### src/rtl/xbtn_debounce_pkg.sv
// Shared definitions for the push-button conditioner: state encodings and default sizing.
// The auto-repeat feature is enabled by defining BTN_AUTOREPEAT_EN.
package xbtn_debounce_pkg;

   localparam int unsigned NBtnDefault     = 3;
   localparam int unsigned DebounceDefault = 500000;
   localparam int unsigned CntWDefault     = 20;
   localparam int unsigned HoldDefault     = 25000000;
   localparam int unsigned RepeatDefault   = 5000000;

   typedef enum logic [1:0] {
      StIdle        = 2'd0,
      StPressWait   = 2'd1,
      StPressed     = 2'd2,
      StReleaseWait = 2'd3
   } btn_state_e;

endpackage

### src/rtl/xbtn_debounce_chan.sv
// One button channel: 2-flop synchroniser, debounce FSM and counter.
// With BTN_AUTOREPEAT_EN defined, a repeat counter adds extra events while held.
module xbtn_debounce_chan
   import xbtn_debounce_pkg::*;
#(
   parameter int unsigned DEBOUNCE_CYCLES = DebounceDefault,
   parameter int unsigned CNT_W           = CntWDefault,
   parameter int unsigned HOLD_CYCLES     = HoldDefault,
   parameter int unsigned REPEAT_CYCLES   = RepeatDefault
) (
   input  logic clk,
   input  logic rst,
   input  logic pshbtn,
   output logic lvl,
   output logic press_evt
);

   // The wait state is left on the edge where the count reaches DEBOUNCE_CYCLES-1,
   // so the decision is taken while the count still holds DEBOUNCE_CYCLES-2.
   localparam logic [CNT_W-1:0] CntLast = CNT_W'(DEBOUNCE_CYCLES - 2);

   logic             sync1_q, sync2_q;
   btn_state_e       state_q, state_d;
   logic [CNT_W-1:0] cnt_q, cnt_d;
   logic             lvl_q, lvl_d;
   logic             fsm_evt;

   always_comb begin
      state_d = state_q;
      cnt_d   = cnt_q;
      fsm_evt = 1'b0;
      unique case (state_q)
         StIdle: begin
            if (sync2_q) begin
               state_d = StPressWait;
               cnt_d   = '0;
            end
         end
         StPressWait: begin
            if (!sync2_q) begin
               state_d = StIdle;
            end else begin
               cnt_d = cnt_q + 1'b1;
               if (cnt_q == CntLast) begin
                  state_d = StPressed;
                  fsm_evt = 1'b1;
               end
            end
         end
         StPressed: begin
            if (!sync2_q) begin
               state_d = StReleaseWait;
               cnt_d   = '0;
            end
         end
         StReleaseWait: begin
            if (sync2_q) begin
               state_d = StPressed;
            end else begin
               cnt_d = cnt_q + 1'b1;
               if (cnt_q == CntLast) state_d = StIdle;
            end
         end
         default: state_d = StIdle;
      endcase
      lvl_d = (state_d == StPressed) || (state_d == StReleaseWait);
   end

`ifdef BTN_AUTOREPEAT_EN
   localparam int unsigned RepMax = (HOLD_CYCLES > REPEAT_CYCLES) ? HOLD_CYCLES : REPEAT_CYCLES;
   localparam int unsigned RcntW  = $clog2(RepMax + 1);

   logic [RcntW-1:0] rcnt_q, rcnt_d;
   logic             rep_phase_q, rep_phase_d;
   logic             rep_evt;

   // rep_phase_q: 0 while waiting out the initial hold, 1 once repeating.
   always_comb begin
      rcnt_d      = '0;
      rep_phase_d = 1'b0;
      rep_evt     = 1'b0;
      if (state_q == StPressed) begin
         rep_phase_d = rep_phase_q;
         if (rcnt_q == (rep_phase_q ? RcntW'(REPEAT_CYCLES - 1) : RcntW'(HOLD_CYCLES - 1))) begin
            rep_evt     = 1'b1;
            rep_phase_d = 1'b1;
         end else begin
            rcnt_d = rcnt_q + 1'b1;
         end
      end
   end

   assign press_evt = fsm_evt | rep_evt;
`else
   assign press_evt = fsm_evt;
`endif

   always_ff @(posedge clk or posedge rst) begin
      if (rst) begin
         sync1_q     <= 1'b0;
         sync2_q     <= 1'b0;
         state_q     <= StIdle;
         cnt_q       <= '0;
         lvl_q       <= 1'b0;
`ifdef BTN_AUTOREPEAT_EN
         rcnt_q      <= '0;
         rep_phase_q <= 1'b0;
`endif
      end else begin
         sync1_q     <= pshbtn;
         sync2_q     <= sync1_q;
         state_q     <= state_d;
         cnt_q       <= cnt_d;
         lvl_q       <= lvl_d;
`ifdef BTN_AUTOREPEAT_EN
         rcnt_q      <= rcnt_d;
         rep_phase_q <= rep_phase_d;
`endif
      end
   end

   assign lvl = lvl_q;

endmodule

### src/rtl/xbtn_debounce.sv
// Push-button conditioner: per-button debounce channels feeding a sticky, read-cleared latch.
// Optional auto-repeat per channel is enabled by defining BTN_AUTOREPEAT_EN.
module xbtn_debounce
   import xbtn_debounce_pkg::*;
#(
   parameter int unsigned N_BTN           = NBtnDefault,
   parameter int unsigned DEBOUNCE_CYCLES = DebounceDefault,
   parameter int unsigned CNT_W           = CntWDefault,
   parameter int unsigned HOLD_CYCLES     = HoldDefault,
   parameter int unsigned REPEAT_CYCLES   = RepeatDefault
) (
   input  logic             clk,
   input  logic             rst,
   input  logic [N_BTN-1:0] pshbtn,
   input  logic             sel,
   input  logic             we,
   output logic [N_BTN-1:0] btn_rd,
   output logic [N_BTN-1:0] btn_lvl,
   output logic             btn_irq
);

   logic [N_BTN-1:0] press_evt;
   logic [N_BTN-1:0] btn_rd_q, btn_rd_d;
   logic             rd_clr;

   for (genvar i = 0; i < N_BTN; i++) begin : g_chan
      xbtn_debounce_chan #(
         .DEBOUNCE_CYCLES(DEBOUNCE_CYCLES),
         .CNT_W          (CNT_W),
         .HOLD_CYCLES    (HOLD_CYCLES),
         .REPEAT_CYCLES  (REPEAT_CYCLES)
      ) u_chan (
         .clk      (clk),
         .rst      (rst),
         .pshbtn   (pshbtn[i]),
         .lvl      (btn_lvl[i]),
         .press_evt(press_evt[i])
      );
   end

   // A new event outranks a concurrent read-clear on its own bit.
   always_comb begin
      rd_clr   = sel & ~we;
      btn_rd_d = (rd_clr ? '0 : btn_rd_q) | press_evt;
   end

   always_ff @(posedge clk or posedge rst) begin
      if (rst) btn_rd_q <= '0;
      else     btn_rd_q <= btn_rd_d;
   end

   assign btn_rd  = btn_rd_q;
   assign btn_irq = |btn_rd_q;

endmodule

### config.mk
export PLATFORM = asap7
export DESIGN_NAME = xbtn_debounce
export DESIGN_NICKNAME = d
export VERILOG_FILES = /design/src/rtl/xbtn_debounce_pkg.sv /design/src/rtl/xbtn_debounce_chan.sv /design/src/rtl/xbtn_debounce.sv
export SDC_FILE = /design/constraint.sdc
export NUM_CORES = 1
export LEC_CHECK = 0
export BUFFER_PORTS_ARGS = -buffer_cell BUFx2_ASAP7_75t_R
export CAP_MARGIN = 20
export CORE_UTILIZATION = 60
export CORNER = TC
export DETAILED_ROUTE_END_ITERATION = 12
export PLACE_DENSITY = 0.81
export REMOVE_ABC_BUFFERS = 1
export SYNTH_ARGS = -nofsm -noshare
export SYNTH_HDL_FRONTEND = slang
export SYNTH_SLANG_ARGS = --single-unit
### constraint.sdc
# times in ps, capacitances in fF
create_clock -name clk -period 427 [get_ports clk]
set_clock_uncertainty 20 [all_clocks]
set_input_delay 21.35 -clock clk [delete_from_list [all_inputs] [get_ports clk]]
set_output_delay 21.35 -clock clk [all_outputs]
set_load 3 [all_outputs]
### Word-level counts from Yosys, hierarchy flattened

Index checks and enable logic that the tools add are counted.
W data, S select, Z words.

* register bits: 78
* latch bits: 0
* RAM bits: 0
* ROM bits: 0
* input port bits: 7
* word-level logic and storage cells: 108
* memories: 0

* add/subtract/negate cells: 3
* multiply operators: 0
* div/mod/pow operators: 0
* order comparisons: 0
* eq/ne operators: 30
* shifts and indexed selects: 0
* mux-type cells: 46
* bitwise operators: 3
* reductions and logical operators: 10

Operator list (number)
* $mux W20: 12
* $pmux W20 S4: 3
* $add A20 B1 Y20 const B: 3
* $eq A20 B19 Y1 const B: 3
* $mux W2: 18
* $eq A2 B2 Y1 const B: 12
* $pmux W2 S4: 3
* $ne A2 B1 Y1 const B: 6
* $ne A2 B2 Y1 const B: 6
* $reduce_and A4 Y1: 3
* $mux W1: 9
* $eq A2 B1 Y1 const B: 3
* $logic_not A2 Y1: 3
* $logic_or A1 B1 Y1: 3
* $mux W3: 1
* $or A3 B3 Y3: 1
* $reduce_or A3 Y1: 1
* $and A1 B1 Y1: 1
* $not A1 Y1: 1

### Logic depth before layout (Yosys ltp)

Gate-level depths: netlist of the first run.

* depth after elaboration: 6
* mapped depth: 7

### Cells and area by module

A second synthesis of the first run with hierarchy kept.

* cells, all modules: 387
* area, all modules: 58.859 um2

By module, submodules not included
* xbtn_debounce_chan: times used 3, cells an instance 124, area an instance 18.939 um2
* xbtn_debounce: times used 1, cells an instance 15, area an instance 2.041 um2

### Worst setup path after synthesis of the first run

OpenSTA, ideal clock, no wires.

* kind: reg2reg
* start: register g_chan[2].u_chan.cnt_q[8]
* end: register g_chan[2].u_chan.cnt_q[17]
* data arrival time: 283.7 ps
* slack: 104.7 ps
* stages on the path, launching flop included: 7
* path buffers: 1
* clock period less this slack: 322.3 ps
* cells stage by stage: DFFASRHQNx1 OR5x1 OR5x1 BUFx3 OR3x1 XOR2x2 AND2x4

* word-level cells in the longest chain between the ends: 3
* elaborated cells between the ends (all ways): 4
* classes of those cells: 1 x add/sub; 3 x mux

RTL lines
* start: declaration: RTL line xbtn_debounce_chan.sv:24 `logic [CNT_W-1:0] cnt_q, cnt_d;`
* start signal: assignment: RTL line xbtn_debounce_chan.sv:113 `cnt_q <= cnt_d;`
* $add A20 B1 Y20 (*): RTL line xbtn_debounce_chan.sv:43, xbtn_debounce_chan.sv:60
* $mux W20, on equally long branches: RTL line xbtn_debounce_chan.sv:57, xbtn_debounce_chan.sv:40
* $pmux W20 S4 (*): RTL line xbtn_debounce_chan.sv:32 `unique case (state_q)`

Every way passes the cells marked *; elsewhere a longest branch is shown, timed or not. The select of a mux whose other input is x is not followed.
A chain may end at the register's enable or synchronous reset.

### Worst setup path after layout of the first run

* start: register g_chan[2].u_chan.cnt_q[7]
* end: register g_chan[2].u_chan.cnt_q[17]

The elaborated chain is that of the path after synthesis.

==> results.md, run 1 <==
- Vias in the first global route: ~3400
- Placed Cells: 507
- Root Buffer: BUFx2
- Htree depth: 3
- Ys flop type: DFFASRHQNx1
- Final Setup Violations: 0
- Setup TNS: 0 ps
- Slowest cell delay on critical path: between 90 and 100 ps
- Ys Warns: 1
- Total Wirelength: around 890 um
- Die W: 11.6 um
- Max-capacitance violation count: 0
- Core Area: 90.3 um2
- Pwr/cell area: 4430 mW/mm2
- Sink Count: 75
- Vias per cell: 6.66
- Layout filler cell count: 438
- Most used cell, CP: OR5x1
- Hold Slack: approximately 8 ps
- CP Data Arrival Time: 375 ps
- Final HPWL DP: 627 um
- Placer Congestion: 0.531
- M2 Use GR: 20.0%
- Most Used Layer, Global Route: M2
- Status: completed
- CTS max path bufs: 2
- Unrepaired setup endpoints after global routing: false
- NumNets Final: 478
- Post-synthesis cell count: 359
- Largest net degree at the start of global routing: 46
- CTS tree: built
- Num CTS Buffers: 9
- Max-slew violations: 0
- M4 Use GR: 1.74%
- Library cells used by synthesis: 28
- Hold Violations, Final: 0
- First-pass GRT wire length: 1540 um
- Most frequent cells in the layout: 75 x DFFASRHQNx1, 75 x TIEHIx1, 46 x BUFx2
- # DRC: 0
- GRT overflow: 0
- Req. time, crit path: 453 ps
- WS Path Type: reg -> reg
- Port buffer count: 13
- Row Count: 35
- Ant diodes: 0
- Maximum clock frequency: between 2000 and 3000 MHz
- Rel. slew slack: between 30 and 40%
- IR Drop Worst-Case VDD: 2200 uV
- Share of post-route cells with drive strength above 1: about a quarter
- Post-CTS setup buffer count: 0
- Min cycle time layout: 349 ps
- P_leak: 43.5 nW
- Tcrit/Tclk final: between 80% and 90%
- Die ar.: approximately 140 um2
- Total GRT Usage: under 10%
- Fin cells: around 550
- Final ANT Viol Nets: 0
- Crit-path slowest cell: DFFASRHQNx1
- Chip height: 11.6 um
- Sequential share of the synthesized area: 51.2%
- Starting DRT DRC Count: 131
- Crit-path max FO: 8
- Endpoint class of the critical path: register
- Routed WL per cell: 1.63 um
- Synth Cell Area: about 56 um2
- Routing usage on M3: ~18%
- Total number of vias: 3632
- Startpoint type of the worst setup path: register
- Worst-Margin Slew: just over 200 ps
- Clock Pin Slew Worst Setup and Hold Paths: 38 ps
- Hold WC Path Type: in -> reg
- Total power: ~0.28 mW
- Worst skew pair latency: 65 ps
- Syn Area/Cell: 0.155 um2
- #FFs+latches synth: 75
- Syn-to-layout area delta: 15.5%
- Post-CTS sizing: 0
- Initial Util: just over 60%
- Crit path cell chain: OR5x1, OR5x1, OR3x1, XOR2x2, AND2x4
- Total iterations of the first detailed-routing run: 4
- Ports: 14
- Asr flop ratio synth: between 90% and 100%
==> cells in the mapped netlist (7+ instances only) <==
cell	count	area (um2)
OR5x1	8	0.933
OAI21x1	17	1.98
INVx1	37	1.62
OR3x1	31	2.71
AND4x1	10	1.02
OR4x1	21	2.14
OR2x2	7	0.612
DFFASRHQNx1	75	28.4
NAND2x1	20	1.75
AND3x1	30	2.62
BUFx2	7	0.510
AO21x1	13	1.14
AND2x2	27	2.36
XOR2x2	22	3.53
==> state kept, by name, summed over array words and instances (netlist names) <==
signal                 flops
g_chan.u_chan.cnt_q       60
btn_rd                     3
g_chan.u_chan.lvl          3
g_chan.u_chan.state_q      3
g_chan.u_chan.sync1_q      3
g_chan.u_chan.sync2_q      3
==> critical path: cells and delay by family (launching register included) <==
| kind | cells | cell delay [ps] |
|---|---|---|
| xor+xnor | 1 | 38 |
| flops | 1 | 91 |
| simple gates | 4 | 182 |
==> timing repair <==
item,in CTS,in global routing
endpoints found under the setup margin,0,0
hold buffers,22,1
endpoints found under the hold margin,50,1
==> stage by stage <==
step | instance area [um2] | utilization (%) | setup slack (ps)
floorplan | 58.0 | - | 100
global placement | 61.1 | 67.7 | 94.4
detailed placement | 61.1 | 67.7 | 89.4
CTS | 64.1 | 71.0 | 79.7
global route | 64.2 | 71.0 | 71.5
finish | 64.2 | 71.0 | 78.2
==> final timing paths <==
check | slack (ps) | startpoint | endpoint | cells after the start
min reg2reg | 26 | g_chan[0].u_chan.sync1_q$_DFF_PP0_ | g_chan[0].u_chan.sync2_q$_DFF_PP0_ | 1
min in group asynchronous | 10 | rst | g_chan[1].u_chan.cnt_q[17]$_DFFE_PP0P_ | 4
min | 8 | sel | btn_rd[2]$_DFF_PP0_ | 6
max reg2reg | 78 | g_chan[2].u_chan.cnt_q[7]$_DFFE_PP0P_ | g_chan[2].u_chan.cnt_q[17]$_DFFE_PP0P_ | 5
max | 78 | g_chan[2].u_chan.cnt_q[7]$_DFFE_PP0P_ | g_chan[2].u_chan.cnt_q[17]$_DFFE_PP0P_ | 5
max in group asynchronous | 276 | rst | g_chan[1].u_chan.cnt_q[3]$_DFFE_PP0P_ | 5
==> layout make-up <==
class                      instances  area, um2  area share (%)
clock buffer                      12       1.14            1.77
clock inverter                     3      0.248           0.386
inverter                          37       1.63            2.54
multi-input combinational        236       24.6            38.4
sequential                        75       28.4            44.3
tap                               70       2.04            3.18
tie                               75       3.28            5.11
timing repair buffer              37       2.77            4.32
==> routing by layer <==
layer	vias to the layer above	wire length [um]
M1	1391	-
M2	2035	326
M3	188	466
M4	18	72
M5	0	20
M6	0	0
M7	-	0
==> power breakdown <==
group | leakage, nW | switching (mW) | internal, mW | total [mW]
combinational | 30.9 | 0.0195 | 0.0112 | 0.0308
sequential | 11.0 | 0.00795 | 0.127 | 0.135
clock | 1.58 | 0.0717 | 0.0461 | 0.118
total | 43.5 | 0.0992 | 0.185 | 0.284
==> cell families (layout without fill, tap and decap cells) <==
kind of cell	after synthesis	after routing	synth area share, %
flops	75	75	51.2
xor+xnor	30	30	8.71
other cells	1	75	0.0787
simple gates	165	165	27.7
compound gates	41	41	7.90
buf+inv	47	89	4.41
(Power assumes the default switching activity.)
==> run 2, diff against run 1 <==
ABC_AREA = 1   (was not set)
CORE_UTILIZATION = 56   (was 60)
PLACE_DENSITY = 0.79   (was 0.81)
clock period = 290 ps   (was 427 ps; I/O delays follow)
==> run 2 against run 1 <==
  * Synthesized cell count up 38%
  * Hold slack gained 1.9 ps
  * Non-clock buffer count grew 21
  * Critical endpoint unchanged
  * Highest routed layer unchanged
==> results.md, run 2 <==
- Share of post-route cells with drive strength above 1: 21.8% (was 25.5%)
- Req. time, crit path: 316 ps (was 453 ps)
- Crit-path max FO: 8 (unchanged)
- Fin cells: 713 (was 545)
- Count leader, synth: NOR2x1 (was DFFASRHQNx1)
- Layout filler cell count: 580 (was 438)
- Unrepaired setup endpoints after global routing: false (unchanged)
- Largest Register: g_chan.u_chan.cnt_q (unchanged)
- Htree depth: 3 (unchanged)
- Status: completed (unchanged)
- Syn Area/Cell: 0.137 um2 (was 0.155 um2)
- Die ar.: 168 um2 (was 135 um2)
- Vias in the first global route: 4267 (was 3382)
- Asr flop ratio synth: 100% (unchanged)
- Chip height: 13.0 um (was 11.6 um)
- Post-CTS setup buffer count: 0 (unchanged)
- Sequential share of the synthesized area: 42.2% (was 51.2%)
- Ant diodes: 0 (unchanged)
- First-pass GRT wire length: 1910 um (was 1540 um)
- Library cells used by synthesis: 31 (was 28)
- Pwr/cell area: 5980 mW/mm2 (was 4430 mW/mm2)
- Largest net degree at the start of global routing: 76 (was 46)
- Total number of vias: 4476 (was 3632)
- M2 WL: 423 um (was 326 um)
- Startpoint type of the worst setup path: register (unchanged)
- Ys Warns: 1 (unchanged)
- Main area contributors after synthesis: DFFASRHQNx1 42%, NOR2x1 12%, NAND2x1 7.8%, OAI21x1 4.3%, NAND3x1 4.3% (was DFFASRHQNx1 51%, XOR2x2 6.4%, OR3x1 4.9%, AND3x1 4.7%, AND2x2 4.3%)
- Sink Count: 75 (unchanged)
- Final Setup Violations: 0 (unchanged)
- Initial Util: 57.3% (was 61.5%)
- Core Area: 118 um2 (was 90.3 um2)
- Leading area contributor after synthesis: DFFASRHQNx1 (unchanged)
- M3 wire len: 615 um (was 466 um)
- Clock Pin Slew Worst Setup and Hold Paths: 24 ps (was 38 ps)
- NumNets Final: 635 (was 478)
- P_leak: 53.0 nW (was 43.5 nW)
- CTS tree: built (unchanged)
- Max-slew violations: 0 (unchanged)
- Most common cell after layout, fill and taps aside: NOR2x1
- Worst skew pair latency: 64 ps (was 65 ps)
- Starting DRT DRC Count: 77 (was 131)
- Tcrit/Tclk final: 96.6% (was 81.7%)
- Placed Cells: 670 (was 507)
- Root Buffer: BUFx4 (was BUFx2)
- Top cells by count, synth: 89 x NOR2x1, 75 x DFFASRHQNx1, 65 x INVx1, 60 x NAND2x1, 29 x AND3x1 (was 75 x DFFASRHQNx1, 37 x INVx1, 31 x OR3x1, 30 x AND3x1, 27 x AND2x2)
- Row Count: 40 (was 35)
- Most used cell, CP: NAND2x1 (was OR5x1)
- Ys flop type: DFFASRHQNx1 (unchanged)
- WS Path Type: reg -> reg (unchanged)
- Total iterations of the first detailed-routing run: 3 (was 4)
- Final HPWL DP: 826 um (was 627 um)
- Placer Congestion: 0.530 (was 0.531)
- Crit path cell chain: XOR2x2, NAND2x2, NOR2x2, NAND2x1, OAI21x1, NAND2x1, NOR2x1 (was OR5x1, OR5x1, OR3x1, XOR2x2, AND2x4)
- Most frequent cells in the layout: 89 x NOR2x1, 75 x DFFASRHQNx1, 75 x TIEHIx1 (was 75 x DFFASRHQNx1, 75 x TIEHIx1, 46 x BUFx2)
- Delay-heaviest family, CP: simple AND/OR/NAND/NOR gates (unchanged)
- Synth Cell Area: 67.4 um2 (was 55.6 um2)
- Post-DP Area: 74.8 um2 (was 61.1 um2)
- Maximum clock frequency: 3570 MHz (was 2870 MHz)
- Post-synthesis cell count: 494 (was 359)
- Routed WL per cell: 1.58 um (was 1.63 um)
- Vias per cell: 6.28 (was 6.66)
- Slowest cell delay on critical path: 70 ps (was 91 ps)
- Largest register FFs: 60 (unchanged)
- IR Drop Worst-Case VDD: 4570 uV (was 2200 uV)
- Routed M4 length: 62 um (was 72 um)
- CP Data Arrival Time: 306 ps (was 375 ps)
- Synth top area share: 42.2% (was 51.2%)
- Multi-input logic area: 35.2 um2 (was 24.6 um2)
- Die W: 13.0 um (was 11.6 um)
- Port buffer count: 13 (unchanged)
- Finished Cell Area: 78.6 um2 (was 64.2 um2)
- GRT overflow: 0 (unchanged)
- Hold Violations, Final: 0 (unchanged)
- Total Wirelength: 1130 um (was 886 um)
- Rel. slew slack: 57.3% (was 36.9%)
- # DRC: 0 (unchanged)
- Hold WC Path Type: in -> reg (unchanged)
- Crit-path slowest cell: DFFASRHQNx1 (unchanged)
- Min cycle time layout: 280 ps (was 349 ps)
- Ports: 14 (unchanged)
- Num CTS Buffers: 9 (unchanged)
- Worst Path Buf+Inv: 0 (unchanged)
- Syn-to-layout area delta: 16.5% (was 15.5%)
- Final ANT Viol Nets: 0 (unchanged)
- Reg area: 28.4 um2 (unchanged)
- Total GRT Usage: 8.68% (was 8.57%)
- #FFs+latches synth: 75 (unchanged)
- Endpoint class of the critical path: register (unchanged)
- Worst-Margin Slew: 137 ps (was 202 ps)
- CTS max path bufs: 2 (unchanged)
- Max-capacitance violation count: 0 (unchanged)
-- run 2: routing by layer --
metal | global-route usage (%) | vias to the layer above | part of all wire (%)
M1 | - | 1767 | -
M6 | 0 | 0 | 0
M7 | 0 | - | 0
M2 | 19.4 | 2531 | 38
M5 | 2.64 | 0 | 2.2
M3 | 18.6 | 154 | 55
M4 | 1.75 | 24 | 5.5
-- run 2: where the power goes --
group / leakage (nW) / internal [mW] / switching [mW] / total (mW)
clock network: 2.18 / 0.101 / 0.109 / 0.209
registers: 11.1 / 0.190 / 0.00875 / 0.199
logic: 39.7 / 0.0220 / 0.0394 / 0.0614
total: 53.0 / 0.313 / 0.157 / 0.470
-- run 2: repair_timing --
item / in CTS / in global routing
hold buffers: 26 / 1
resized for setup: 0 / 0
endpoints found under the setup margin: 0 / 1
endpoints found under the hold margin: 81 / 4
-- run 2: through the flow --
| step | total power [mW] | setup TNS, ps | util [%] | hold WS [ps] | worst slack (ps) |
|---|---|---|---|---|---|
| after detailed placement | 0.260 | 0 | 63.5 | 0.119 | 13.3 |
| final | 0.470 | 0 | 66.7 | 10.1 | 9.91 |
| after CTS | 0.469 | 0 | 66.6 | 0.0490 | 10.2 |
| after global placement | 0.260 | 0 | 63.5 | 0.0238 | 19.7 |
| after global routing | 0.484 | 0 | 66.7 | 9.43 | 1.53 |
| after floorplan | 0.249 | -96.1 | - | -15.9 | -25.2 |
-- run 2: cell type report --
| cell class | count | share of cell area [%] |
|---|---|---|
| clock inverter | 3 | 0.297 |
| sequential | 75 | 36.2 |
| clock buffer | 13 | 1.97 |
| multi-input combinational | 342 | 44.8 |
| inverter | 67 | 3.80 |
| tap | 80 | 2.97 |
| tie | 75 | 4.17 |
| timing repair buffer | 58 | 5.79 |
-- run 2: final timing paths --
path                                                           to  cells after the start  slack (ps)                               start
setup / recovery           g_chan[2].u_chan.cnt_q[17]$_DFFE_PP0P_                      7          10      g_chan[2].u_chan.lvl$_DFF_PP0_
hold / removal                                btn_rd[0]$_DFF_PP0_                      6          10                                 sel
setup reg to reg           g_chan[2].u_chan.cnt_q[17]$_DFFE_PP0P_                      7          10      g_chan[2].u_chan.lvl$_DFF_PP0_
hold reg to reg                g_chan[0].u_chan.sync2_q$_DFF_PP0_                      1          25  g_chan[0].u_chan.sync1_q$_DFF_PP0_
max in group asynchronous  g_chan[1].u_chan.cnt_q[19]$_DFFE_PP0P_                      6         187                                 rst
min in group asynchronous   g_chan[0].u_chan.cnt_q[9]$_DFFE_PP0P_                      6          15                                 rst
-- run 2: kinds of logic (layout without fill, tap and decap cells) --
group	count (synthesis)	in the layout	share of synthesized area (%)
AOI/OAI and AO/OA	82	82	13.3
xor gates and xnor gates	4	4	0.951
buffers and inverters	76	141	5.56
DFF	75	75	42.2
other	1	75	0.0649
and+or+nand+nor	256	256	38.0
-- run 2: worst reg2reg max path, delay by kind of cell (launching register included) --
family	cells	stage delay, ps
AO/OA/AOI/OAI	1	17
XOR/XNOR	1	56
flip-flops	1	70
AND/OR/NAND/NOR	5	99
==> run 3, diff against run 2 <==
CELL_PAD_IN_SITES_DETAIL_PLACEMENT = 0   (was not set)
CELL_PAD_IN_SITES_GLOBAL_PLACEMENT = 1   (was not set)
CORE_UTILIZATION = 46   (was 56)
SKIP_LAST_GASP = 1   (was not set)
==> run 3 against run 2 <==
  * Sequential share of layout area is 0.22 points lower
  * Non-clock buffer count is 2 higher
  * Routed wire length is 0.53% lower
  * Cell count is 1.3% higher
  * Critical path depth is 1 lower
  * Clock power is 5% higher
  * Largest cell class unchanged
==> results.md, run 3 (same netlist as run 2, synthesis figures left out) <==
- Initial Util: 47.1% (was 57.3%)
- Endpoint class of the critical path: register (unchanged)
- Max-capacitance violation count: 0 (unchanged)
- M4 Use GR: 1.58% (was 1.75%)
- Req. time, crit path: 316 ps (about the same)
- GRT overflow: 0 (unchanged)
- Final ANT Viol Nets: 0 (unchanged)
- Routed WL per cell: 1.55 um (was 1.58 um)
- Largest net degree at the start of global routing: 76 (unchanged)
- P_leak: 53.5 nW (was 53.0 nW)
- Htree depth: 3 (unchanged)
- # DRC: 0 (unchanged)
- Total iterations of the first detailed-routing run: 3 (unchanged)
- Worst-Margin Slew: 138 ps (was 137 ps)
- Routing usage on M3: 15.6% (was 18.6%)
- Ports: 14 (unchanged)
- Most used cell, CP: NOR2x2 (was NAND2x1)
- M2 Use GR: 15.9% (was 19.4%)
- Startpoint type of the worst setup path: register (unchanged)
- Num CTS Buffers: 9 (unchanged)
- Most Used Layer, Global Route: M2 (unchanged)
- Starting DRT DRC Count: 95 (was 77)
- Total GRT Usage: 7.33% (was 8.68%)
- Tcrit/Tclk final: 95.2% (was 96.6%)
- Root Buffer: BUFx4 (unchanged)
- Pwr/cell area: 6060 mW/mm2 (was 5980 mW/mm2)
- CTS max path bufs: 2 (unchanged)
- Post-CTS sizing: 0 (unchanged)
- Status: completed (unchanged)
- Unrepaired setup endpoints after global routing: false (unchanged)
- Die W: 14.1 um (was 13.0 um)
- Row Count: 44 (was 40)
- Ant diodes: 0 (unchanged)
- First-pass GRT wire length: 1870 um (was 1910 um)
- Register-to-Register Setup Slack: 14 ps (was 10 ps)
- Layout filler cell count: 786 (was 580)
- WS Path Type: reg -> reg (unchanged)
- Vias in the first global route: 4260 (was 4267)
- Post-DP Area: 75.2 um2 (was 74.8 um2)
- Max-slew violations: 0 (unchanged)
- Vias per cell: 6.08 (was 6.28)
- CTS tree: built (unchanged)
- Worst skew pair latency: 63 ps (was 64 ps)
- Crit path cell chain: XNOR2x2, NOR2x2, NAND2x2, NOR2x2, NAND2x1, AND3x2 (was XOR2x2, NAND2x2, NOR2x2, NAND2x1, OAI21x1, NAND2x1, NOR2x1)
- Sink Count: 75 (unchanged)
- Rel. slew slack: 57.0% (was 57.3%)
- NumNets Final: 637 (was 635)
- Crit-path max FO: 8 (unchanged)
- IR Drop Worst-Case VDD: 2020 uV (was 4570 uV)
- Final HPWL DP: 822 um (was 826 um)
- Port buffer count: 13 (unchanged)
- Most frequent cells in the layout: 89 x NOR2x1, 75 x DFFASRHQNx1, 75 x TIEHIx1 (unchanged)
- Most common cell after layout, fill and taps aside: NOR2x1 (unchanged)
- Final Setup Violations: 0 (unchanged)
- Min cycle time layout: 276 ps (was 280 ps)
- Total number of vias: 4393 (was 4476)
- Die ar.: 199 um2 (was 168 um2)
- CP Data Arrival Time: 302 ps (was 306 ps)
- Total Wirelength: 1120 um (was 1130 um)
- Largest register FFs: 60 (unchanged)
- Maximum clock frequency: 3620 MHz (was 3570 MHz)
- Setup TNS: 0 ps (unchanged)
- Clock Pin Slew Worst Setup and Hold Paths: 23 ps (was 24 ps)
- Slowest cell delay on critical path: 65 ps (was 70 ps)
- Syn-to-layout area delta: 17.2% (was 16.5%)
- Core Area: 143 um2 (was 118 um2)
- Largest Register: g_chan.u_chan.cnt_q (unchanged)
- Post-CTS setup buffer count: 0 (unchanged)
- Crit-path slowest cell: DFFASRHQNx1 (unchanged)
- Hold WC Path Type: in -> reg (unchanged)
- Hold Violations, Final: 0 (unchanged)
- Share of post-route cells with drive strength above 1: 21.9% (was 21.8%)
- Finished Cell Area: 79.1 um2 (was 78.6 um2)
- Chip height: 14.1 um (was 13.0 um)
- Placer Congestion: 0.526 (was 0.530)
-- run 3: worst max-delay path, delay by kind of cell, from the launching register on --
kind | cells | cell delay [ps]
xor gates and xnor gates | 1 | 52
and+or+nand+nor | 5 | 119
DFF | 1 | 65
-- run 3: area by class of cell --
| cell class | count | area (um2) | area share, % |
|---|---|---|---|
| clock buffers | 15 | 1.85 | 2.34 |
| inverters | 67 | 2.99 | 3.78 |
| multi-input cells | 342 | 35.2 | 44.6 |
| flip-flops and latches | 75 | 28.4 | 36.0 |
| well taps | 88 | 2.57 | 3.25 |
| tie cells | 75 | 3.28 | 4.15 |
| repair buffers | 60 | 4.72 | 5.97 |
-- run 3: worst paths after layout --
kind	start	to	cells past startpoint
max	g_chan[0].u_chan.sync2_q$_DFF_PP0_	g_chan[0].u_chan.cnt_q[12]$_DFFE_PP0P_	6
min	sel	btn_rd[0]$_DFF_PP0_	6
max reg2reg	g_chan[0].u_chan.sync2_q$_DFF_PP0_	g_chan[0].u_chan.cnt_q[12]$_DFFE_PP0P_	6
min reg2reg	g_chan[2].u_chan.sync1_q$_DFF_PP0_	g_chan[2].u_chan.sync2_q$_DFF_PP0_	1
max in group asynchronous	rst	g_chan[1].u_chan.cnt_q[18]$_DFFE_PP0P_	6
min in group asynchronous	rst	g_chan[2].u_chan.cnt_q[14]$_DFFE_PP0P_	6
-- run 3: where the power goes --
group          total, mW  leakage [nW]  internal, mW  switching (mW)
combinational     0.0615          40.1        0.0223          0.0392
clock              0.219          2.37         0.117           0.102
sequential         0.199          11.1         0.190         0.00862
-- run 3: metal layers --
metal	wire, um	vias to the layer above
M1	-	1770
M2	453	2480
M3	592	118
M4	47	23
M5	27	2
M6	0	0
M7	0	-
-- run 3: repair_timing --
action / 4_1_cts / 5_1_grt
hold buffers: 27 / 0
endpoints found under the hold margin: 81 / 0
endpoints found under the setup margin: 0 / 0
-- run 3: stage by stage --
step	power (mW)	hold WS [ps]	utilization [%]	setup slack, ps	instances
after floorplan	0.249	-15.9	-	-25.2	559
after global placement	0.261	0.0803	52.6	20.3	680
after detailed placement	0.261	-0.00203	52.6	16.2	680
after CTS	0.485	8.61	55.3	13.6	722
after global routing	0.497	7.89	55.3	2.50	722
final	0.479	11.9	55.3	13.8	722
